[src/rtl/vc_fifo_arbiter_pkg.sv]
// ---------------------------------------------------------------------------
// vc_fifo_arbiter_pkg
// Shared definitions for the virtual-channel FIFO arbiter:
//   DATA_W  - width of one packet word
//   NUM_VC  - number of virtual channels
//   IDX_W   - width of a VC index
//   link_state_e - one-hot link-FSM state encodings seen on the 'state' input
// ---------------------------------------------------------------------------
package vc_fifo_arbiter_pkg;

  localparam int DATA_W = 12;
  localparam int NUM_VC = 4;
  localparam int IDX_W  = $clog2(NUM_VC);

  typedef enum logic [3:0] {
    ST_RESET  = 4'b0001,
    ST_INIT   = 4'b0010,
    ST_IDLE   = 4'b0100,
    ST_ACTIVE = 4'b1000
  } link_state_e;

endpackage

[src/rtl/vc_fifo_arbiter_fifo.sv]
// ---------------------------------------------------------------------------
// vc_fifo
// Synchronous FIFO for a single virtual channel. The head word is presented
// combinationally from the read pointer so the arbiter can register it on the
// same edge that pops it.
// Ports:
//   clk          - rising-edge clock
//   reset        - asynchronous active-high reset, clears pointers and count
//   flush        - synchronous clear; overrides push and pop on that edge
//   push         - write data_in (ignored while full or flushing)
//   pop          - advance the read pointer (ignored while empty or flushing)
//   data_in      - write data
//   head         - word at the read pointer
//   count        - number of stored words (0..DEPTH)
//   full         - count == DEPTH
//   empty        - count == 0
//   almost_full  - count >= AF_THRESH
// ---------------------------------------------------------------------------
module vc_fifo
  import vc_fifo_arbiter_pkg::*;
#(
  parameter int DEPTH     = 8,
  parameter int AF_THRESH = 6,
  localparam int PTR_W    = $clog2(DEPTH),
  localparam int CNT_W    = PTR_W + 1
) (
  input  logic              clk,
  input  logic              reset,
  input  logic              flush,
  input  logic              push,
  input  logic              pop,
  input  logic [DATA_W-1:0] data_in,
  output logic [DATA_W-1:0] head,
  output logic [CNT_W-1:0]  count,
  output logic              full,
  output logic              empty,
  output logic              almost_full
);

  logic [DATA_W-1:0] mem [DEPTH];
  logic [PTR_W-1:0]  wr_ptr_q, wr_ptr_d;
  logic [PTR_W-1:0]  rd_ptr_q, rd_ptr_d;
  logic [CNT_W-1:0]  count_q, count_d;
  logic              push_ok;
  logic              pop_ok;

  // Status comes only from the registered count, so a push on this edge never
  // makes the FIFO look non-empty to the arbiter until the next cycle.
  assign full        = (count_q == CNT_W'(DEPTH));
  assign empty       = (count_q == '0);
  assign almost_full = (count_q >= CNT_W'(AF_THRESH));
  assign count       = count_q;
  assign head        = mem[rd_ptr_q];

  // A push while full is dropped even when a pop frees a slot on the same edge.
  assign push_ok = push && !full && !flush;
  assign pop_ok  = pop && !empty && !flush;

  always_comb begin
    wr_ptr_d = wr_ptr_q;
    rd_ptr_d = rd_ptr_q;
    count_d  = count_q;
    if (flush) begin
      wr_ptr_d = '0;
      rd_ptr_d = '0;
      count_d  = '0;
    end else begin
      if (push_ok) wr_ptr_d = wr_ptr_q + PTR_W'(1);
      if (pop_ok)  rd_ptr_d = rd_ptr_q + PTR_W'(1);
      count_d = count_q + CNT_W'(push_ok) - CNT_W'(pop_ok);
    end
  end

  always_ff @(posedge clk or posedge reset) begin
    if (reset) begin
      wr_ptr_q <= '0;
      rd_ptr_q <= '0;
      count_q  <= '0;
    end else begin
      wr_ptr_q <= wr_ptr_d;
      rd_ptr_q <= rd_ptr_d;
      count_q  <= count_d;
    end
  end

  // Storage needs no reset: stale entries are never visible past the pointers.
  always_ff @(posedge clk) begin
    if (push_ok) mem[wr_ptr_q] <= data_in;
  end

endmodule

[src/rtl/vc_fifo_arbiter.sv]
// ---------------------------------------------------------------------------
// vc_fifo_arbiter
// Buffers packet words for four virtual channels and pops at most one word per
// cycle, round-robin, onto p0..p3 with a one-hot (or idle) valid strobe.
// Ports:
//   clk            - rising-edge clock
//   reset          - asynchronous active-high reset, clears all state
//   state          - one-hot link state; RESET flushes, ACTIVE enables popping
//   push           - per-VC write strobe for data_in0..3
//   data_in0..3    - write data for VC0..VC3
//   p0..p3         - registered last-popped word of each VC
//   valid0..3      - one-cycle pop strobe, at most one set per cycle
//   full / empty / almost_full - per-VC FIFO status
//   overflow       - sticky per-VC flag: a push arrived while that FIFO was full
// ---------------------------------------------------------------------------
module vc_fifo_arbiter
  import vc_fifo_arbiter_pkg::*;
#(
  parameter int DEPTH     = 8,
  parameter int AF_THRESH = 6,
  localparam int CNT_W    = $clog2(DEPTH) + 1
) (
  input  logic              clk,
  input  logic              reset,
  input  logic [3:0]        state,
  input  logic [NUM_VC-1:0] push,
  input  logic [DATA_W-1:0] data_in0,
  input  logic [DATA_W-1:0] data_in1,
  input  logic [DATA_W-1:0] data_in2,
  input  logic [DATA_W-1:0] data_in3,
  output logic [DATA_W-1:0] p0,
  output logic [DATA_W-1:0] p1,
  output logic [DATA_W-1:0] p2,
  output logic [DATA_W-1:0] p3,
  output logic              valid0,
  output logic              valid1,
  output logic              valid2,
  output logic              valid3,
  output logic [NUM_VC-1:0] full,
  output logic [NUM_VC-1:0] empty,
  output logic [NUM_VC-1:0] almost_full,
  output logic [NUM_VC-1:0] overflow
);

  logic [DATA_W-1:0] data_in_arr [NUM_VC];
  logic [DATA_W-1:0] head        [NUM_VC];
  logic [CNT_W-1:0]  count       [NUM_VC];
  logic [DATA_W-1:0] p_q         [NUM_VC];
  logic [DATA_W-1:0] p_d         [NUM_VC];
  logic [NUM_VC-1:0] valid_q, valid_d;
  logic [NUM_VC-1:0] overflow_q, overflow_d;
  logic [IDX_W-1:0]  last_q, last_d;
  logic [NUM_VC-1:0] grant_oh;
  logic [IDX_W-1:0]  grant_idx;
  logic              grant_any;
  logic              flush;
  logic              active;

  assign flush  = (state == ST_RESET);
  assign active = (state == ST_ACTIVE);

  assign data_in_arr[0] = data_in0;
  assign data_in_arr[1] = data_in1;
  assign data_in_arr[2] = data_in2;
  assign data_in_arr[3] = data_in3;

  for (genvar i = 0; i < NUM_VC; i++) begin : g_vc
    vc_fifo #(
      .DEPTH     (DEPTH),
      .AF_THRESH (AF_THRESH)
    ) u_fifo (
      .clk         (clk),
      .reset       (reset),
      .flush       (flush),
      .push        (push[i]),
      .pop         (grant_oh[i]),
      .data_in     (data_in_arr[i]),
      .head        (head[i]),
      .count       (count[i]),
      .full        (full[i]),
      .empty       (empty[i]),
      .almost_full (almost_full[i])
    );
  end

  // Round-robin search starting just after the last granted VC. Offset NUM_VC
  // wraps back to last_q itself, so a lone busy VC can be granted every cycle.
  always_comb begin
    logic [IDX_W-1:0] cand;
    cand      = '0;
    grant_oh  = '0;
    grant_idx = last_q;
    grant_any = 1'b0;
    if (active) begin
      for (int k = 1; k <= NUM_VC; k++) begin
        cand = last_q + IDX_W'(k);
        if (!grant_any && (count[cand] != '0)) begin
          grant_any      = 1'b1;
          grant_idx      = cand;
          grant_oh[cand] = 1'b1;
        end
      end
    end
  end

  // Flush mirrors reset except that overflow history survives it.
  always_comb begin
    for (int i = 0; i < NUM_VC; i++) p_d[i] = p_q[i];
    valid_d    = '0;
    last_d     = last_q;
    overflow_d = overflow_q;
    if (flush) begin
      for (int i = 0; i < NUM_VC; i++) p_d[i] = '0;
      last_d = IDX_W'(NUM_VC - 1);
    end else begin
      overflow_d = overflow_q | (push & full);
      if (grant_any) begin
        p_d[grant_idx] = head[grant_idx];
        valid_d        = grant_oh;
        last_d         = grant_idx;
      end
    end
  end

  always_ff @(posedge clk or posedge reset) begin
    if (reset) begin
      for (int i = 0; i < NUM_VC; i++) p_q[i] <= '0;
      valid_q    <= '0;
      overflow_q <= '0;
      last_q     <= IDX_W'(NUM_VC - 1);
    end else begin
      for (int i = 0; i < NUM_VC; i++) p_q[i] <= p_d[i];
      valid_q    <= valid_d;
      overflow_q <= overflow_d;
      last_q     <= last_d;
    end
  end

  assign p0       = p_q[0];
  assign p1       = p_q[1];
  assign p2       = p_q[2];
  assign p3       = p_q[3];
  assign valid0   = valid_q[0];
  assign valid1   = valid_q[1];
  assign valid2   = valid_q[2];
  assign valid3   = valid_q[3];
  assign overflow = overflow_q;

endmodule

[config.mk]
export PLATFORM = asap7
export DESIGN_NAME = vc_fifo_arbiter
export DESIGN_NICKNAME = d
export VERILOG_FILES = /design/src/rtl/vc_fifo_arbiter_pkg.sv /design/src/rtl/vc_fifo_arbiter_fifo.sv /design/src/rtl/vc_fifo_arbiter.sv
export SDC_FILE = /design/constraint.sdc
export NUM_CORES = 1
export LEC_CHECK = 0
export BUFFER_PORTS_ARGS = -buffer_cell BUFx2_ASAP7_75t_R
export CAP_MARGIN = 25
export CORE_ASPECT_RATIO = 0.5
export CORE_MARGIN = 3
export CORE_UTILIZATION = 56
export CORNER = BC
export CTS_CLUSTER_DIAMETER = 15
export CTS_CLUSTER_SIZE = 40
export DETAILED_ROUTE_END_ITERATION = 7
export GPL_TIMING_DRIVEN = 1
export PLACE_DENSITY = 0.79
export SKIP_LAST_GASP = 1
export SLEW_MARGIN = 20
export SYNTH_ARGS = -nofsm -noshare
export SYNTH_HDL_FRONTEND = slang
export SYNTH_HIERARCHICAL = 1
export SYNTH_MINIMUM_KEEP_SIZE = 0
export SYNTH_SLANG_ARGS = --single-unit
[constraint.sdc]
# times in ps, capacitances in fF
create_clock -name clk -period 386 [get_ports clk]
set_clock_uncertainty 10 [all_clocks]
set_input_delay 57.9 -clock clk [delete_from_list [all_inputs] [get_ports clk]]
set_output_delay 57.9 -clock clk [all_outputs]
set_load 5 [all_outputs]
==> summary.txt, run 1 <==
Yosys
  • Synth area leader: DFFHQNx1
  • Synthesized cell area: 356.9 µm²
  • Synthesized area per cell: 0.1314 µm²
  • Register bit count reported by yosys: 482
  • Yosys top cell area share: 0.3137
  • Dominant cells by area after synthesis: DFFHQNx1, DFFASRHQNx1, NAND2x1
  • Total of warnings raised by yosys: 36
  • Register area share after synthesis: 0.4178
  • Ys async rst share: 0.2033
  • Library cells used by synthesis: 39
  • Most used DFF post-synth: DFFHQNx1
  • Gate Count Post-Synth: 2716

Power
  • LEAKAGE: 221.7 nW
  • Switching pwr: 3.459 mW
  • Peak VDD IR: 7445 µV
  • Switching share of power: 0.3509
  • Combinational power share: 0.474
  • Clock power share: 0.102
  • Sequential Power Share: 0.424
  • Pwr dens: 26680 nW/µm²
  • Internal Power: 6.398 mW

Placed design
  • IO buf count: 125
  • Dpl cells: 2928
  • Post-place setup slack: -4.718 ps
  • Detailed Place HPWL: 4755 µm
  • Final Wtd Congestion: 0.5622
  • Placed cell area: 359.2 µm²

Run
  • Max-cap violations: 0

Timing
  • Minimum clock period: 380.1 ps
  • Worst setup margin: 5.944 ps
  • Fin Setup TNS: 0 ps
  • Unrepaired setup endpoints after global routing: no
  • Final period utilization: 0.9846
  • Slew @ Worst Pin: 218.9 ps
  • # setup viols final: 0
  • Fmax: 2.631 GHz
  • Slew margin rel.: 0.3160
  • Hold_ws: 2.872 ps
  • Final hold vios: 0
  • Final Slew Violations: 0

Setup path
  • Crit path cell chain: INVx2, OR4x1, AND5x2, OR4x1, OR3x2, AOI21x1, INVx4, OR3x2, XNOR2x2, OR2x2, FAx1, XNOR2x2, XNOR2x2, AND2x2
  • CP Max Fanout: 5
  • Total stage count of the critical path: 14
  • CP Capture Type: flip-flop
  • R2R depth: 14
  • Critical path type: reg2reg
  • Worst Path Arrival: 425 ps
  • Worst setup SP type: flip-flop
  • Crit path max-delay family: simple AND/OR/NAND/NOR gates
  • Crit path buffers/inverters: 2
  • Most common cell on crit path: XNOR2x2
  • Slowest cell on the critical path: DFFASRHQNx1
  • Largest stage delay, worst path: 48 ps
  • CP required: 431 ps

Detailed routing
  • Vias: 23310
  • WL per Instance: 2.300 µm
  • Routed WL: 6921 µm
  • DRT Pass-1 Iters: 4
  • DRC: 0
  • M4 routed WL: 682 µm
  • WL M2: 2632 µm
  • Post-DRT Antenna Nets: 0
  • Via/cell ratio: 7.748
  • Detailed router's first-iteration violation count: 483
  • M3 Wirelength: 3409 µm

Run status
  • Status: finished clean

Clock tree
  • Worst-skew pair later-pin latency: 77 ps
  • Worst-path clk slew: 36 ps
  • CTS Buffer Depth: 3
  • CTS tree: built
  • Sinks on Clock Net: 482
  • H-Tree Depth: 1
  • Root Driver: BUFx8
  • TritonCTS Buffers: 16

Layout
  • Final Cell Area: 369.5 µm²
  • Most frequent cells in the layout: DFFHQNx1, NAND2x1, INVx1
  • ANT cells: 0
  • Share of post-route cells with drive strength above 1: 0.3489
  • Layout area overhead: 3.530%
  • Fin cells: 3009
  • Final nets: 2901
  • Commonest non-fill, non-tap cell in the layout: DFFHQNx1

Min path
  • HP Class: in2reg
  • Hold depth: 3

GRT
  • Vias in the first global route: 20540
  • Total track usage: 0.08086
  • Total congestion overflow: 0
  • Largest net degree at the start of global routing: 64
  • First-pass GRT wire length: 10770 µm

Floorplan
  • Initial core utilization: 0.5706
  • Core Area: 625.5 µm²
  • Chip width: 41.70 µm
  • FP Rows: 65
  • Die area: 994.7 µm²
  • # IOs: 126
  • Die height: 23.85 µm
Yosys cell counts, drive strengths merged, types with 56 or more instances:
master / number
OAI21: 102
DFFASRHQN: 98
INV: 276
BUF: 258
NOR2: 226
AND2: 91
AND4: 76
OA211: 156
AO21: 319
OR2: 56
DFFHQN: 384
NAND2: 295
OA21: 182
OR3: 58
state kept, by name (all words and copies together) (netlist names):
name	flops
g_vc.u_fifo/count	16
g_vc.u_fifo/rd_ptr_q	12
valid_q	4
overflow	4
last_q	2
g_vc.u_fifo/mem	384
p1	12
p3	12
p2	12
p0	12
g_vc.u_fifo/wr_ptr_q	12
stage by stage:
stage	util	power, mW
2_1_floorplan	-	8.439
3_3_place_gp	0.5742	8.825
3_5_place_dp	0.5742	8.879
4_1_cts	0.5905	9.860
5_1_grt	0.5908	10.17
6_report	0.5908	9.858
worst reg2reg max path, stage delays in order, from the launching register on:
cell         delay, ps
DFFASRHQNx1         48
INVx2                8
OR4x1               33
AND5x2              21
OR4x1               32
OR3x2               37
AOI21x1             20
INVx4                9
OR3x2               27
XNOR2x2             23
OR2x2               19
FAx1                17
XNOR2x2             29
XNOR2x2             20
AND2x2              14
cell families after synthesis:
logic type / count (synthesis) / share of synthesized area
AO/OA/AOI/OAI: 803 / 0.2446
XOR/XNOR: 32 / 0.01450
adder cells (fa/ha/maj): 4 / 0.002288
buffers and inverters: 534 / 0.1036
flip-flops: 482 / 0.4178
other: 5 / 0.0006127
AND/OR/NAND/NOR: 856 / 0.2166
cell type report:
type                       count  area (µm²)
clock buffer                  23       5.453
clock inverter                 2      0.5978
fill                        3164       256.0
inverter                     276       12.44
multi-input combinational   1695       170.9
sequential                   482       149.1
tap                          163       4.753
tie                           98       4.287
timing repair buffer         270       21.96
layer usage:
| metal | track usage | share of wire | up-vias |
|---|---|---|---|
| M1 | - | - | 9050 |
| M2 | 0.1905 | 0.38 | 12870 |
| M3 | 0.1698 | 0.49 | 1233 |
| M4 | 0.01618 | 0.099 | 159 |
| M5 | 0.01284 | 0.029 | 0 |
| M6 | 0 | 0 | 0 |
| M7 | 0 | 0 | - |
power groups by stage:
stage / registers (mW) / clock network [mW] / logic (mW)
after floorplan: 4.17 / 0 / 4.27
after global routing: 4.23 / 1.06 / 4.88
after CTS: 4.18 / 1.01 / 4.67
after detailed placement: 4.26 / 0 / 4.62
final: 4.18 / 1.01 / 4.68
after global placement: 4.24 / 0 / 4.58
repair_timing:
action | in CTS | in global routing
pin swaps | 0 | 5
endpoints found under the hold margin | 352 | 0
cloned | 0 | 0
hold buffers | 53 | 0
setup buffers | 2 | 1
gates resized for setup | 2 | 3
endpoints found under the setup margin | 3 | 3
path summary, 6_finish.rpt:
check / start / end / slack [ps]
setup / recovery: g_vc[0].u_fifo/count[3]$_DFF_PP0_ / g_vc[2].u_fifo/count[2]$_DFF_PP0_ / 6
hold / removal: data_in2[7] / g_vc[2].u_fifo/mem[6][7]$_DFFE_PP_ / 3
setup reg to reg: g_vc[0].u_fifo/count[3]$_DFF_PP0_ / g_vc[2].u_fifo/count[2]$_DFF_PP0_ / 6
hold reg to reg: g_vc[2].u_fifo/mem[5][2]$_DFFE_PP_ / g_vc[2].u_fifo/mem[5][2]$_DFFE_PP_ / 25
max in group asynchronous: reset / p3[3]$_DFFE_PP0P_ / 273
min in group asynchronous: reset / g_vc[1].u_fifo/count[0]$_DFF_PP0_ / 8
Power figures use the tool's default switching activity.
==> run 2: changes to the inputs <==
--- a/config.mk
+++ b/config.mk
@@ -16,6 +16,7 @@
 export DETAILED_ROUTE_END_ITERATION = 7
 export GPL_TIMING_DRIVEN = 1
 export PLACE_DENSITY = 0.79
+export RECOVER_POWER = 50
 export SKIP_LAST_GASP = 1
 export SLEW_MARGIN = 20
 export SYNTH_ARGS = -nofsm -noshare
==> run 2 against run 1 <==
Effect of this change:
- count of clock-buffer cells in the layout unchanged
- final cell count unchanged
- power down 0.13%
- worst setup slack better by 1.1 ps
- non-clock buffer count unchanged
- critical endpoint unchanged
==> summary.txt, run 2 (same netlist as run 1, synthesis figures left out) <==
Layout
  • Fillers: 3178 (+0.44%)
  • Max FFs per register: 384 (unchanged)
  • Final Cell Area: 368.9 µm² (-0.17%)
  • ANT cells: 0 (unchanged)
  • Largest Register: g_vc.u_fifo/mem
  • Share of post-route cells with drive strength above 1: 0.3475 (-0.001405)
  • Final nets: 2901 (unchanged)
  • Most frequent cells in the layout: DFFHQNx1, NAND2x1, INVx1
  • Layout area overhead: 3.358%
  • Fin cells: 3009 (unchanged)
  • Final Util: 0.5898 (-0.0009790)
  • Commonest non-fill, non-tap cell in the layout: DFFHQNx1

Setup path
  • CP Capture Type: flip-flop
  • Worst Path Arrival: 424 ps (about the same)
  • CP Max Fanout: 5 (unchanged)
  • Critical path type: reg2reg
  • Worst setup SP type: flip-flop
  • CP required: 431 ps (about the same)

Run
  • Max-cap violations: 0 (unchanged)

Power
  • Tot Pwr: 9.845 mW (-0.13%)
  • Clock power share: 0.102 (about the same)
  • Pwr dens: 26690 nW/µm² (about the same)
  • Switching pwr: 3.455 mW (-0.12%)
  • LEAKAGE: 220.3 nW (-0.62%)
  • Combinational power share: 0.474 (about the same)
  • Internal Power: 6.390 mW (-0.13%)
  • Sequential Power Share: 0.424 (about the same)
  • Switching share of power: 0.3509 (about the same)
  • Peak VDD IR: 7414 µV (-0.43%)

Run status
  • Status: finished clean

Detailed routing
  • Routed WL: 6915 µm (about the same)
  • DRT Pass-1 Iters: 4 (unchanged)
  • Detailed router's first-iteration violation count: 506 (+4.8%)
  • Post-DRT Antenna Nets: 0 (unchanged)
  • WL per Instance: 2.298 µm (about the same)
  • DRC: 0 (unchanged)
  • Vias: 23230 (-0.38%)
  • Via/cell ratio: 7.719 (-0.38%)

Clock tree
  • Root Driver: BUFx8
  • CTS Buffer Depth: 3 (unchanged)
  • Worst-skew pair later-pin latency: 77 ps (about the same)
  • Sinks on Clock Net: 482 (unchanged)
  • H-Tree Depth: 1 (unchanged)
  • TritonCTS Buffers: 16 (unchanged)
  • Worst-path clk slew: 34 ps (-2 ps)
  • CTS tree: built

Timing
  • Unrepaired setup endpoints after global routing: no
  • Final hold vios: 0 (unchanged)
  • Final Slew Violations: 0 (unchanged)
  • Slew margin rel.: 0.2836 (-0.03241)
  • Fin Setup TNS: 0 ps (unchanged)
  • # setup viols final: 0 (unchanged)
  • Final period utilization: 0.9819 (-0.002744)
  • Minimum clock period: 379.0 ps (-1.059 ps)
  • Slew @ Worst Pin: 229.2 ps (+10.37 ps)
  • Fmax: 2.639 GHz (+0.28%)

Floorplan
  • Chip width: 41.70 µm (unchanged)
  • Die height: 23.85 µm (unchanged)
  • FP Rows: 65 (unchanged)
  • Die area: 994.7 µm² (unchanged)
  • Core Area: 625.5 µm² (unchanged)
  • Initial core utilization: 0.5706 (unchanged)
  • # IOs: 126 (unchanged)

GRT
  • Total congestion overflow: 0 (unchanged)
  • Vias in the first global route: 20540 (unchanged)
  • Total track usage: 0.08086 (unchanged)
  • First-pass GRT wire length: 10770 µm (unchanged)
  • Largest net degree at the start of global routing: 64 (unchanged)

Placed design
  • Final Wtd Congestion: 0.5622 (unchanged)
  • Placed cell area: 359.2 µm² (unchanged)
  • Dpl cells: 2928 (unchanged)
  • IO buf count: 125 (unchanged)
  • Detailed Place HPWL: 4755 µm (unchanged)

Min path
  • HP Class: in2reg
## run 2: timing repair
item,CTS,global route
endpoints found under the setup margin,3,3
hold buffers,53,0
gates resized for setup,2,3
hold endpoints to repair,352,0
pin swaps,0,5
setup buffers,2,1
cloned,0,0
## run 2: power groups by stage
| stage | clock network, mW | logic [mW] | registers [mW] |
|---|---|---|---|
| after floorplan | 0 | 4.27 | 4.17 |
| after global placement | 0 | 4.58 | 4.24 |
| after detailed placement | 0 | 4.62 | 4.26 |
| after CTS | 1.01 | 4.67 | 4.18 |
| after global routing | 1.06 | 4.87 | 4.23 |
| final | 1.01 | 4.66 | 4.17 |
## run 2: per-layer routing
layer	wire (µm)	global-route usage	vias to the layer above
M1	-	-	9050
M2	2627	0.1905	12810
M3	3419	0.1698	1213
M4	670	0.01618	156
M5	197	0.01284	0
M6	0	0	0
M7	0	0	-
## run 2: path summary, 6_finish.rpt
path	start	end	slack (ps)	cells past startpoint
max	g_vc[0].u_fifo/count[3]$_DFF_PP0_	g_vc[2].u_fifo/count[2]$_DFF_PP0_	7	14
min	data_in2[7]	g_vc[2].u_fifo/mem[6][7]$_DFFE_PP_	4	3
max reg2reg	g_vc[0].u_fifo/count[3]$_DFF_PP0_	g_vc[2].u_fifo/count[2]$_DFF_PP0_	7	14
min reg2reg	g_vc[2].u_fifo/mem[5][2]$_DFFE_PP_	g_vc[2].u_fifo/mem[5][2]$_DFFE_PP_	25	1
max in group asynchronous	reset	p3[4]$_DFFE_PP0P_	215	4
min in group asynchronous	reset	g_vc[1].u_fifo/count[3]$_DFF_PP0_	7	3
## run 2: final cells by class
| type | instances | area, µm² | share of cell area |
|---|---|---|---|
| Tap cell | 163 | 4.753 | 0.01288 |
| Clock inverter | 2 | 0.5978 | 0.001620 |
| Inverter | 276 | 12.35 | 0.03348 |
| Multi-Input combinational cell | 1695 | 170.9 | 0.4633 |
| Clock buffer | 23 | 5.453 | 0.01478 |
| Timing Repair Buffer | 270 | 21.43 | 0.05810 |
| Sequential cell | 482 | 149.1 | 0.4042 |
| Tie cell | 98 | 4.287 | 0.01162 |
## run 2: stage by stage
stage               worst slack, ps  hold slack [ps]
floorplan                    -40.12            24.31
global placement            -0.9726            24.98
detailed placement           -4.718            25.28
CTS                           5.372            2.235
global route                 0.5882            3.767
finish                        7.003            3.933
## run 2: worst max-delay path, stage by stage (launching register included)
cell	delay (ps)
DFFASRHQNx1	48
INVx2	7
OR4x1	33
AND5x2	20
OR4x1	32
OR3x2	37
AOI21x1	19
INVx4	8
OR3x2	26
XNOR2x2	22
OR2x2	19
FAx1	17
XNOR2x2	28
XNOR2x2	20
AND2x2	14
